`config.mk`:
```
export PLATFORM = ihp-sg13g2
export DESIGN_NAME = sar_ctrl
export DESIGN_NICKNAME = d
export VERILOG_FILES = /design/src/rtl/sar_ctrl.sv
export SDC_FILE = /design/constraint.sdc
export NUM_CORES = 1
export LEC_CHECK = 0
export BUFFER_PORTS_ARGS = -buffer_cell sg13g2_buf_2
export CORE_MARGIN = 20
export CORE_UTILIZATION = 39
export DETAILED_ROUTE_END_ITERATION = 6
export GPL_TIMING_DRIVEN = 1
export PLACE_DENSITY = 0.7
export RECOVER_POWER = 50
export SLEW_MARGIN = 40
export SYNTH_ARGS = -nofsm -noshare
export SYNTH_HDL_FRONTEND = slang
export SYNTH_SLANG_ARGS = --single-unit
```
`constraint.sdc`:
```
create_clock -name clk -period 1.3 [get_ports clk]
set_clock_uncertainty 0.1 [all_clocks]
set_input_delay 0.065 -clock clk [delete_from_list [all_inputs] [get_ports clk]]
set_output_delay 0.065 -clock clk [all_outputs]
set_load 0.005 [all_outputs]
```
`src/rtl/sar_ctrl.sv`:
```
// sar_ctrl: successive-approximation ADC sequencer (track, bit trials, done).
// Build with SAR_CTRL_SETTLE_EN to add a one-cycle DAC settle before each compare.
module sar_ctrl #(
  parameter int N             = 8,
  parameter int SAMPLE_CYCLES = 2
) (
  input  logic         clk,
  input  logic         rst,
  input  logic         start,
  input  logic         cmp,
  output logic         sample,
  output logic         cmp_en,
  output logic [N-1:0] dac_code,
  output logic         busy,
  output logic         done,
  output logic [N-1:0] result,
  output logic         valid
);

  localparam int CW = $clog2(SAMPLE_CYCLES + 1);
  localparam int IW = $clog2(N);

  typedef enum logic [2:0] {
    S_IDLE,
    S_SAMPLE,
`ifdef SAR_CTRL_SETTLE_EN
    S_SETTLE,
`endif
    S_COMPARE,
    S_DONE
  } state_t;

  state_t         state_q, state_d;
  logic [CW-1:0]  cnt_q, cnt_d;
  logic [IW-1:0]  idx_q, idx_d;
  logic [N-1:0]   dac_q, dac_d;
  logic [N-1:0]   res_q, res_d;
  logic           valid_q, valid_d;

  always_ff @(posedge clk) begin
    if (rst) begin
      state_q <= S_IDLE;
      cnt_q   <= '0;
      idx_q   <= '0;
      dac_q   <= '0;
      res_q   <= '0;
      valid_q <= 1'b0;
    end else begin
      state_q <= state_d;
      cnt_q   <= cnt_d;
      idx_q   <= idx_d;
      dac_q   <= dac_d;
      res_q   <= res_d;
      valid_q <= valid_d;
    end
  end

  always_comb begin
    state_d = state_q;
    cnt_d   = cnt_q;
    idx_d   = idx_q;
    dac_d   = dac_q;
    res_d   = res_q;
    valid_d = valid_q;
    unique case (state_q)
      S_IDLE: begin
        if (start) begin
          state_d = S_SAMPLE;
          cnt_d   = CW'(SAMPLE_CYCLES - 1);
          dac_d   = '0;
        end
      end
      S_SAMPLE: begin
        if (cnt_q == '0) begin
          idx_d        = IW'(N - 1);
          dac_d        = '0;
          dac_d[N-1]   = 1'b1;
`ifdef SAR_CTRL_SETTLE_EN
          state_d      = S_SETTLE;
`else
          state_d      = S_COMPARE;
`endif
        end else begin
          cnt_d = cnt_q - 1'b1;
        end
      end
`ifdef SAR_CTRL_SETTLE_EN
      S_SETTLE: begin
        state_d = S_COMPARE;
      end
`endif
      S_COMPARE: begin
        // cmp is only consulted here, so X outside COMPARE is harmless
        dac_d[idx_q] = cmp;
        if (idx_q != '0) begin
          dac_d[idx_q - 1'b1] = 1'b1;
          idx_d               = idx_q - 1'b1;
`ifdef SAR_CTRL_SETTLE_EN
          state_d             = S_SETTLE;
`else
          state_d             = S_COMPARE;
`endif
        end else begin
          state_d = S_DONE;
          res_d   = dac_d;
          valid_d = 1'b1;
        end
      end
      S_DONE: begin
        state_d = S_IDLE;
      end
      default: begin
        state_d = S_IDLE;
      end
    endcase
  end

  assign sample   = (state_q == S_SAMPLE);
  assign cmp_en   = (state_q == S_COMPARE);
  assign busy     = (state_q != S_IDLE);
  assign done     = (state_q == S_DONE);
  assign dac_code = dac_q;
  assign result   = res_q;
  assign valid    = valid_q;

endmodule

```
== Word-level counts from Yosys, hierarchy flattened ==
Cells that the tools add are included.
Storage, ports and cells
  bits in registers: 25
  output and inout port bits: 21
  word-level logic and storage cells: 54
  input bits: 4
Operators by class
  add/subtract/negate cells: 2
  magnitude comparators: 4
  mux-type cells: 19
  bitwise gates (word level): 2
  equality and inequality tests: 7
  reduce and logical (&&, ||, !) cells: 14
Operator list (number)
  $mux 8: 3
  $pmux 8 s3: 1
  $mux 3: 4
  $pmux 3 s3: 1
  $reduce_and 3->1: 3
  $reduce_bool 3->1: 3
  $bwmux 8: 1
  $lt 3x4->1 const B: 2
  $or 8x8->8: 1
  $demux 1 s3: 2
  $eq 3x2->1 const B: 2
  $ge 3x1->1 const B: 2
  $pmux 3 s2: 1
  $mux 2: 2
  $ne 2x1->1 const B: 2
  $ne 2x2->1 const B: 2
  $pmux 2 s2: 1
  $reduce_and 2->1: 2
  $reduce_bool 2->1: 2
  $eq 3x1->1 const B: 1
  $logic_not 3->1: 1
  $mux 1: 3
  $sub 3x1->3 const B: 1
  $logic_and 1x1->1: 2
  3 further kinds: 3

== Logic depth before layout (Yosys ltp) ==
Gate-level depths: netlist of the first run.
  word-level depth: 8
  gate-level depth with buffers: 7
  depth with buffers taken out: 6

== Worst setup path after synthesis of the first run ==
No wires, ideal clock.
  kind: register -> register
  start point: register state_q[0]
  end point: register res_q[3] (netlist: result[3])
  stages on the path, launching flop included: 6
  library setup time: 0.127 ns
  data arrival time: 0.821 ns
  setup slack: 0.252 ns
  required time: 1.073 ns
  period minus slack after synthesis: 1.048 ns
  path through: dfrbpq_1 > nand2b_2 > nor4_2 > buf_8 > nand2_2 > a21oi_2
On the way
  cells in the longest elaborated chain, start to end: 2
Ends and longest elaborated chain
  from (decl): line 33  | state_t state_q, state_d;
  from (signal assigned): line 49  | state_q <= state_d;
  $eq 3x2->1: line 65  | unique case (state_q)
  $reduce_and 2->1 (no line)
  to (signal assigned): line 53  | res_q <= res_d;
  to (decl): line 37  | logic [N-1:0] res_q, res_d;
No other way between the ends.
A chain may end at the register's enable or synchronous reset.

== Worst setup path in the final report of the first run ==
  start point: register state_q[0]
  end point: register dac_q[6] (netlist: dac_code[6])
On the way
  cells in the longest elaborated chain, start to end: 3
  elaborated cells between the ends (all ways): 8
Ends and longest elaborated chain
  $eq 3x1->1 (tied with other cells): line 65
  $ne 2x1->1 (no line) (tied with other cells)
  $reduce_and 3->1 (no line)
  to (signal assigned): line 45  | dac_q <= '0;
  to (signal assigned): line 52  | dac_q <= dac_d;
  to (decl): line 36  | logic [N-1:0] dac_q, dac_d;
Several ways; a longest one is shown, not always the timed one.

==> results of run 1 <==
routing by layer:
| metal | vias to the layer above | share of wire (%) |
|---|---|---|
| Metal1 | 611 | - |
| Metal3 | 33 | 44 |
| Metal4 | 0 | 3.4 |
| Metal2 | 494 | 53 |
| Metal5 | - | 0 |
worst paths after layout:
check / start / end
setup reg to reg: state_q[0] / dac_code[6]
hold reg to reg: dac_code[4] / result[4]
hold / removal: rst / dac_code[0]
setup / recovery: state_q[0] / dac_code[6]
worst max-delay path: stages, from the launching register on:
cell	delay, ps
dfrbpq_1	220
nand2b_2	170
buf_1	140
nor3_1	260
nand3_1	140
nand2_1	50
sequential cells by signal (all words and copies together) (netlist names):
signal / count
dac_code: 8
result: 8
valid: 1
cnt_q: 2
state_q: 2
idx_q: 3
cells by family (layout without fill, tap and decap cells):
logic type | after synthesis | count (layout) | share of synthesized area, %
flops | 24 | 24 | 49.5
compound gates | 34 | 34 | 15.8
mux | 2 | 2 | 1.53
other cells | 1 | 24 | 0.305
simple gates | 72 | 72 | 26.5
buf+inv | 19 | 55 | 6.41
layout by cell type, fill, tap and decap left out, drive strengths merged:
| cell | instances |
|---|---|
| tiehi | 24 |
| nor4 | 1 |
| dfrbpq | 24 |
| inv | 10 |
| or2 | 1 |
| o21ai | 11 |
| a221oi | 2 |
| nand2 | 21 |
| nor2b | 10 |
| nor3 | 5 |
| a21o | 2 |
| nand3 | 3 |
| a22oi | 3 |
| nand2b | 9 |
| nor2 | 18 |
| buf | 44 |
| and2 | 4 |
| mux2 | 2 |
| a21oi | 16 |
| dlygate4sd3 | 1 |
layout make-up:
type | instances | share of cell area, %
flip-flops and latches | 24 | 41.4
multi-input cells | 108 | 36.7
repair buffers | 40 | 11.4
tie cells | 24 | 6.13
clock buffers | 5 | 2.55
inverters | 10 | 1.92
synthesized netlist by cell type:
master    count
a21oi_2       8
nand3_1       3
tiehi         1
nor2b_1      10
mux2_1        2
and2_1        4
a21o_1        2
inv_1        10
nand2b_2      1
buf_8         1
nor3_1        5
nor2_1       18
a221oi_1      2
a22oi_1       3
dfrbpq_1     24
nand2_1      13
or2_1         1
nand2_2       8
buf_2         1
a21oi_1       8
buf_1         5
o21ai_1      11
buf_4         2
nor4_2        1
nand2b_1      8
metrics by stage:
| stage | worst slack (ps) | hold WS [ps] | power, mW | util [%] | std cells |
|---|---|---|---|---|---|
| 3_5_place_dp | 118 | 181 | 1.30 | 49.4 | 203 |
| 5_1_grt | 42.1 | 35.8 | 1.66 | 50.9 | 211 |
| 2_1_floorplan | 252 | 64.2 | 1.25 | - | 175 |
| 4_1_cts | 93.9 | 22.8 | 1.60 | 51.0 | 209 |
| 3_3_place_gp | 134 | 177 | 1.30 | 49.4 | 203 |
| 6_report | 112 | 24.5 | 1.60 | 50.9 | 211 |
power by group:
group / internal, mW / switching, mW / total, mW
Clock: 0.142 / 0.149 / 0.291
Combinational: 0.0945 / 0.130 / 0.225
Sequential: 1.05 / 0.0312 / 1.08
Total: 1.28 / 0.311 / 1.60
timing repair:
| item | CTS | global route |
|---|---|---|
| setup endpoints to repair | 0 | 1 |
| hold endpoints to repair | 1 | 0 |
| setup buffers | 0 | 2 |
| hold buffers | 1 | 0 |
==> flow_summary.yaml, run 1 <==
status:
  outcome: "complete, no violations"
cts:
  cts_buffers: 5
  cts_resized: 0
  cts_tree: "built"
  clk_latency_ps: 190
  cts.path.max_buffers: 2
  cts_root_buf: "buf_4"
  htree_levels: 2
  clkTransAtPathRegs_ps: 50
  cts_sinks: 24
global_route:
  grt_usage_pct: 4.31
  overflow: 0
  grt_max_degree: 9
  metal4_usage_pct: 0
  grt_use_metal2_pct: 11.0
  antenna_found_initial: 0
  grt_util_metal3_pct: 6.78
  grt_pass1_vias: 1166
  grt-busiest-layer: "Metal2"
  grt_pass1_wl_microns: 6720
cells_and_area:
  fillerInstances: 349
  fin_nets: 217
  syn_to_final_growth_pct: 19.5
  layout-drive-gt1-share_pct: 13.3
  multiInputGateArea_sq_um: 1040
  postLayoutCellArea_sq_um: 2840
  seq_area_sq_um: 1180
  antenna-diode-count: 0
synthesis:
  syn_area_sq_um: 2380
  synth_top_area_share_pct: 49.5
  syn_inst: 152
  synth-seq-cells: 24
  syn_avg_cell_area_sq_um: 15.6
  yosysWarnings: 1
  synth_cell_types: 25
  yosys-top-cells-area: "dfrbpq_1 49%, nor2_1 5.5%, a21oi_2 4.9%, o21ai_1 4.2%, nand2_1 4.0%"
  yosys.area.top_type: "dfrbpq_1"
  seq_area_frac_synth_pct: 49.5
detailed_routing:
  drt-pass1-iter-count: 4
  route.metal4.wl_microns: 145
  wire_per_inst_microns: 19.9
  wl_microns: 4210
  drt_iter0_drc: 61
  postRouteAntennaNets: 0
  metal3RoutedLength_microns: 1840
  vias: 1138
  drt-metal2-wl_microns: 2220
  viasPerCell: 5.39
  drc: 0
die:
  fp.coreArea_sq_um: 5580
  taps: 0
  pin_count: 25
  die_area_sq_um: 13900
  start_util_pct: 42.6
  die_x_microns: 118
  die_y_microns: 118
  row_count: 19
setup_path:
  critPathKind: "reg2reg"
  critical_path.startpoint_type: "register"
  r2r_cells: 5
  crit_path_end_kind: "register"
  worstPathArrival_ps: 1160
  crit_fanout: 6
  required_ps: 1270
  rrSetupSlack_ps: 110
timing:
  rsz0062_at_grt: "no"
  period_share_pct: 91.4
  final-hold-violation-count: 0
  post-route-min-period_ps: 1190
  finalSetupTns_ps: 0
  drv_fanout: 0
  maxSlewViolCount: 0
  fmax_mhz: 842
  slew_headroom_pct: 88.8
  tightest_slew_ps: 281
  setup_viol: 0
place:
  gp_congestion: 0.493
  post-dp-hpwl_microns: 3440
  portBuffers: 24
  place_area_sq_um: 2760
run:
  drv_cap: 0
power:
  cellPowerDensity_nw_per_um2: 562
  p_leak_nw: 179
  irDropWorstVdd_mv: 4.88
worst_hold_path:
  whs_path_depth: 4
  hold_class: "in2reg"
No activity file was read; power rests on OpenSTA's default activity.
==> run 2: changes to the inputs <==
--- a/config.mk
+++ b/config.mk
@@ -12,6 +12,7 @@
 export GPL_TIMING_DRIVEN = 1
 export PLACE_DENSITY = 0.7
 export RECOVER_POWER = 50
+export REMOVE_ABC_BUFFERS = 1
 export SLEW_MARGIN = 40
 export SYNTH_ARGS = -nofsm -noshare
 export SYNTH_HDL_FRONTEND = slang
==> constraint.sdc (replaced) <==
create_clock -name clk -period 1.3 [get_ports clk]
set_clock_uncertainty 0.1 [all_clocks]
set_input_delay 0.065 -clock clk [delete_from_list [all_inputs] [get_ports clk]]
set_output_delay 0.065 -clock clk [all_outputs]
set_load 0.1 [all_outputs]
==> run 2 against run 1 <==
Against the previous run:
- count of clock-buffer cells in the layout unchanged
- critical endpoint is now result[6]
- final area increased by 0.51%
- sequential share of layout area decreased by 0.21 points
- via count is essentially flat
- combinational power is 39% higher
- non-clock buffer count decreased by 1
- clock power up 3%
- setup slack worse by 34 ps
- first-iteration DRC count grew 46%
- critical path depth grew 1
- global-route usage up 0.18 points
- maximum frequency shrank 2.8%
==> flow_summary.yaml, run 2 (synthesis gave the netlist of run 1 again) <==
global_route:
  grt_max_degree: 9
  antenna_found_initial: 0
  overflow: 0
  grt_usage_pct: 4.49
  grt_pass1_vias: 1130
  grt_pass1_wl_microns: 6920
power:
  p_leak_nw: 181
  irDropWorstVdd_mv: 3.61
  totalPowerFinal_mw: 1.69
  cellPowerDensity_nw_per_um2: 591
setup_path:
  worstPathArrival_ps: 1190
  cp_top_family: "simple AND/OR/NAND/NOR gates"
  crit_path_end_kind: "register"
  slowest_delay_ps: 230
  reg2reg_from: "state_q[0]"
  crit_chain: "nand2b_2 > nor4_2 > buf_8 > buf_2 > nand2b_1 > a21oi_2"
  required_ps: 1270
  crit_fanout: 8
  timing.critical_path.buf_inv: 2
  critical_path.startpoint_type: "register"
  cpMaxStageDelayCell: "dfrbpq_1"
  rrSetupSlack_ps: 80
  r2r_cells: 6
  critPathKind: "reg2reg"
  reg2reg_to: "result[6]"
cells_and_area:
  layout_common_cells: "28 x buf_1, 24 x dfrbpq_1, 24 x tiehi"
  mostFrequentLayoutCell: "buf_1"
  finalNonFillerCells: 210
  fillerInstances: 333
  postLayoutCellArea_sq_um: 2860
  layout-drive-gt1-share_pct: 15.2
  antenna-diode-count: 0
  seq_area_sq_um: 1180
  fin_nets: 216
  syn_to_final_growth_pct: 20.2
  post-route-util_pct: 51.1
  multiInputGateArea_sq_um: 1040
cts:
  clk_latency_ps: 190
  htree_levels: 2
  postCtsSetupBuffers: 0
  cts.path.max_buffers: 2
  cts_root_buf: "buf_4"
  clkTransAtPathRegs_ps: 50
  cts_sinks: 24
  cts_tree: "built"
  cts_buffers: 5
timing:
  maxSlewViolCount: 0
  period_share_pct: 94.0
  final.setup.worst_slack_ps: 78.1
  setup_viol: 0
  post-route-min-period_ps: 1220
  rsz0062_at_grt: "no"
  final-hold-violation-count: 0
  whs_ps: 91.3
  fmax_mhz: 818
  tightest_slew_ps: 428
  finalSetupTns_ps: 0
  drv_fanout: 0
  slew_headroom_pct: 82.9
detailed_routing:
  route.metal4.wl_microns: 127
  metal3RoutedLength_microns: 1860
  drc: 0
  viasPerCell: 5.41
  postRouteAntennaNets: 0
  wl_microns: 4220
  drt-pass1-iter-count: 4
  vias: 1137
  drt-metal2-wl_microns: 2230
  drt_iter0_drc: 89
  routed.top_layer: "Metal4"
  wire_per_inst_microns: 20.1
die:
  die_x_microns: 118
  die_y_microns: 118
  row_count: 19
  pin_count: 25
  fp.coreArea_sq_um: 5580
  taps: 0
  die_area_sq_um: 13900
  start_util_pct: 42.6
worst_hold_path:
  whs_endpoint: "cnt_q[0]"
  hold_class: "in2reg"
  whs_path_depth: 5
  hp-start: "start"
place:
  post-dp-hpwl_microns: 3380
  gp_congestion: 0.495
  place_inst: 203
  pre_cts_slack_ps: 110
  place_area_sq_um: 2780
  portBuffers: 24
status:
  outcome: "complete, no violations"
run:
  drv_cap: 0
run 2: changes by cell type in the layout (fill, tap and decap cells not counted):
cell,change
buf_2,+3
buf_1,-6
dlygate4sd3_1,+1
buf_4,+1
run 2: how the worst max path moves through the flow:
stage / start / endpoint / depth (start not counted)
after detailed placement: state_q[0] / result[3] / 6
after CTS: state_q[0] / cmp_en / 4
after global placement: state_q[0] / result[6] / 6
after global routing: state_q[0] / result[6] / 6
final: state_q[0] / result[6] / 6
after floorplan: state_q[1] / dac_code[0] / 6
run 2: metal layers:
layer / global-route usage (%) / vias to the layer above
Metal3: 6.88 / 27
Metal1: - / 610
Metal5: 0 / -
Metal2: 11.6 / 500
Metal4: 0.0683 / 0
run 2: cell type report:
class	count	share of cell area, %
Inverter	10	1.91
Tie cell	24	6.10
Multi-Input combinational cell	108	36.5
Clock buffer	5	2.54
Timing Repair Buffer	39	11.8
Sequential cell	24	41.2
run 2: timing repair:
item | in CTS | in global routing
endpoints found under the setup margin | 0 | 1
endpoints found under the hold margin | 4 | 0
gates resized for setup | 0 | 1
hold buffers | 2 | 0
run 2: power by group:
part	switching [mW]	internal, mW
Clock	0.157	0.142
Combinational	0.219	0.0928
Sequential	0.0301	1.05
run 2: tightest hold or removal path, delay by kind of cell:
family / cells / cell delay, ps
and+or+nand+nor: 2 / 90
buffers and inverters: 1 / 60
AOI/OAI and AO/OA: 2 / 140
==> run 3: changes to the inputs <==
--- a/config.mk
+++ b/config.mk
@@ -8,6 +8,7 @@
 export BUFFER_PORTS_ARGS = -buffer_cell sg13g2_buf_2
 export CORE_MARGIN = 20
 export CORE_UTILIZATION = 39
+export CTS_BUF_LIST = sg13g2_buf_2 sg13g2_buf_4 sg13g2_buf_8
 export DETAILED_ROUTE_END_ITERATION = 6
 export GPL_TIMING_DRIVEN = 1
 export PLACE_DENSITY = 0.7
==> constraint.sdc (replaced) <==
create_clock -name clk -period 1.5 [get_ports clk]
set_clock_uncertainty 0.1 [all_clocks]
set_input_delay 0.075 -clock clk [delete_from_list [all_inputs] [get_ports clk]]
set_output_delay 0.075 -clock clk [all_outputs]
set_load 0.1 [all_outputs]
==> run 3 against run 2 <==
Against the previous run:
- maximum frequency shrank 8.6%
- flip-flop and latch count is the same
- combinational power shrank 15%
- total power shrank 14%
- sequential power shrank 14%
- critical path type unchanged
- highest routed layer unchanged
==> flow_summary.yaml, run 3 (synthesis gave the netlist of run 1 again) <==
cells_and_area:
  fin_nets: 213
  seq_area_sq_um: 1180
  multiInputGateArea_sq_um: 1040
  syn_to_final_growth_pct: 18.2
  post-route-util_pct: 50.3
  finalNonFillerCells: 207
  fillerInstances: 345
  mostFrequentLayoutCell: "buf_1"
  antenna-diode-count: 0
  layout-drive-gt1-share_pct: 14.5
  layout_common_cells: "27 x buf_1, 24 x dfrbpq_1, 24 x tiehi"
setup_path:
  crit_path_end_kind: "register"
  slowest_delay_ps: 340
  required_ps: 1480
  crit_chain: "nand2b_2 > nor4_2 > buf_2 > nand2b_1 > a21oi_2"
  critical_path.startpoint_type: "register"
  worstPathArrival_ps: 1320
  crit_fanout: 8
  critPathKind: "reg2reg"
  cpMaxStageDelayCell: "nor4_2"
detailed_routing:
  drc: 0
  wire_per_inst_microns: 20.1
  vias: 1106
  viasPerCell: 5.34
  drt_iter0_drc: 68
  postRouteAntennaNets: 0
  drt-pass1-iter-count: 4
  wl_microns: 4160
place:
  place_inst: 200
  portBuffers: 24
  gp_congestion: 0.495
  post-dp-hpwl_microns: 3320
die:
  die_y_microns: 118
  pin_count: 25
  taps: 0
  row_count: 19
  die_x_microns: 118
  die_area_sq_um: 13900
  fp.coreArea_sq_um: 5580
  start_util_pct: 42.6
timing:
  fmax_mhz: 748
  finalSetupTns_ps: 0
  tightest_slew_ps: 428
  final-hold-violation-count: 0
  drv_fanout: 0
  slew_headroom_pct: 82.9
  setup_viol: 0
  rsz0062_at_grt: "no"
  post-route-min-period_ps: 1340
  period_share_pct: 89.2
  maxSlewViolCount: 0
cts:
  cts_sinks: 24
  cts_tree: "built"
  postCtsSetupBuffers: 0
  cts_buffers: 5
  clkTransAtPathRegs_ps: 50
  cts.path.max_buffers: 2
  cts_root_buf: "buf_4"
  htree_levels: 2
  clk_latency_ps: 190
  cts_resized: 0
global_route:
  antenna_found_initial: 0
  grt_pass1_wl_microns: 6760
  grt_usage_pct: 4.36
  overflow: 0
  grt_max_degree: 9
  grt_pass1_vias: 1139
status:
  outcome: "complete, no violations"
worst_hold_path:
  hold_class: "in2reg"
run:
  drv_cap: 0
power:
  irDropWorstVdd_mv: 3.49
  p_leak_nw: 182
  cellPowerDensity_nw_per_um2: 518
==> run 3: cell count changes in the layout (fill, tap and decap cells not counted), sizes merged <==
cell / delta
buf: -3
==> run 3: layout make-up <==
class	count	area share [%]
Timing Repair Buffer	36	10.4
Inverter	10	1.94
Clock buffer	5	2.58
Tie cell	24	6.20
Multi-Input combinational cell	108	37.1
Sequential cell	24	41.8
==> run 3: through the flow <==
| step | worst slack (ps) | total power, mW | hold slack [ps] | area (sq um) |
|---|---|---|---|---|
| 2_1_floorplan | 82.7 | 1.13 | 24.9 | 2450 |
| 3_3_place_gp | 220 | 1.20 | 183 | 2740 |
| 3_5_place_dp | 168 | 1.21 | 183 | 2740 |
| 4_1_cts | 154 | 1.47 | 90.2 | 2840 |
| 5_1_grt | 77.5 | 1.52 | 140 | 2810 |
| 6_report | 162 | 1.45 | 104 | 2810 |
==> run 3: where the power goes <==
part	internal (mW)	switching, mW
clock network	0.123	0.135
registers	0.908	0.0228
logic	0.0728	0.193
==> run 3: repair_timing <==
item                       4_1_cts  5_1_grt
setup endpoints to repair        0        0
hold buffers                     2        0
hold endpoints to repair         3        0
==> run 3: worst paths after layout <==
kind	startpoint	depth (start not counted)	endpoint	slack (ps)
hold reg to reg	dac_code[2]	2	result[2]	200
hold / removal	start	5	cnt_q[0]	100
setup reg to reg	state_q[0]	5	result[3]	160
setup / recovery	state_q[0]	5	result[3]	160
==> run 3: worst max-delay path: cells and delay by family (launching register included) <==
| family | cells | cell delay [ps] |
|---|---|---|
| buffers and inverters | 1 | 230 |
| and+or+nand+nor | 3 | 620 |
| DFF | 1 | 220 |
| AOI/OAI and AO/OA | 1 | 60 |
==> run 3: per-layer routing <==
layer | vias to the layer above | routed length [microns] | GRT usage [%]
Metal5 | - | 0 | 0
Metal2 | 487 | 2210 | 10.9
Metal3 | 17 | 1850 | 7.06
Metal4 | 0 | 96 | 0
Metal1 | 602 | - | -
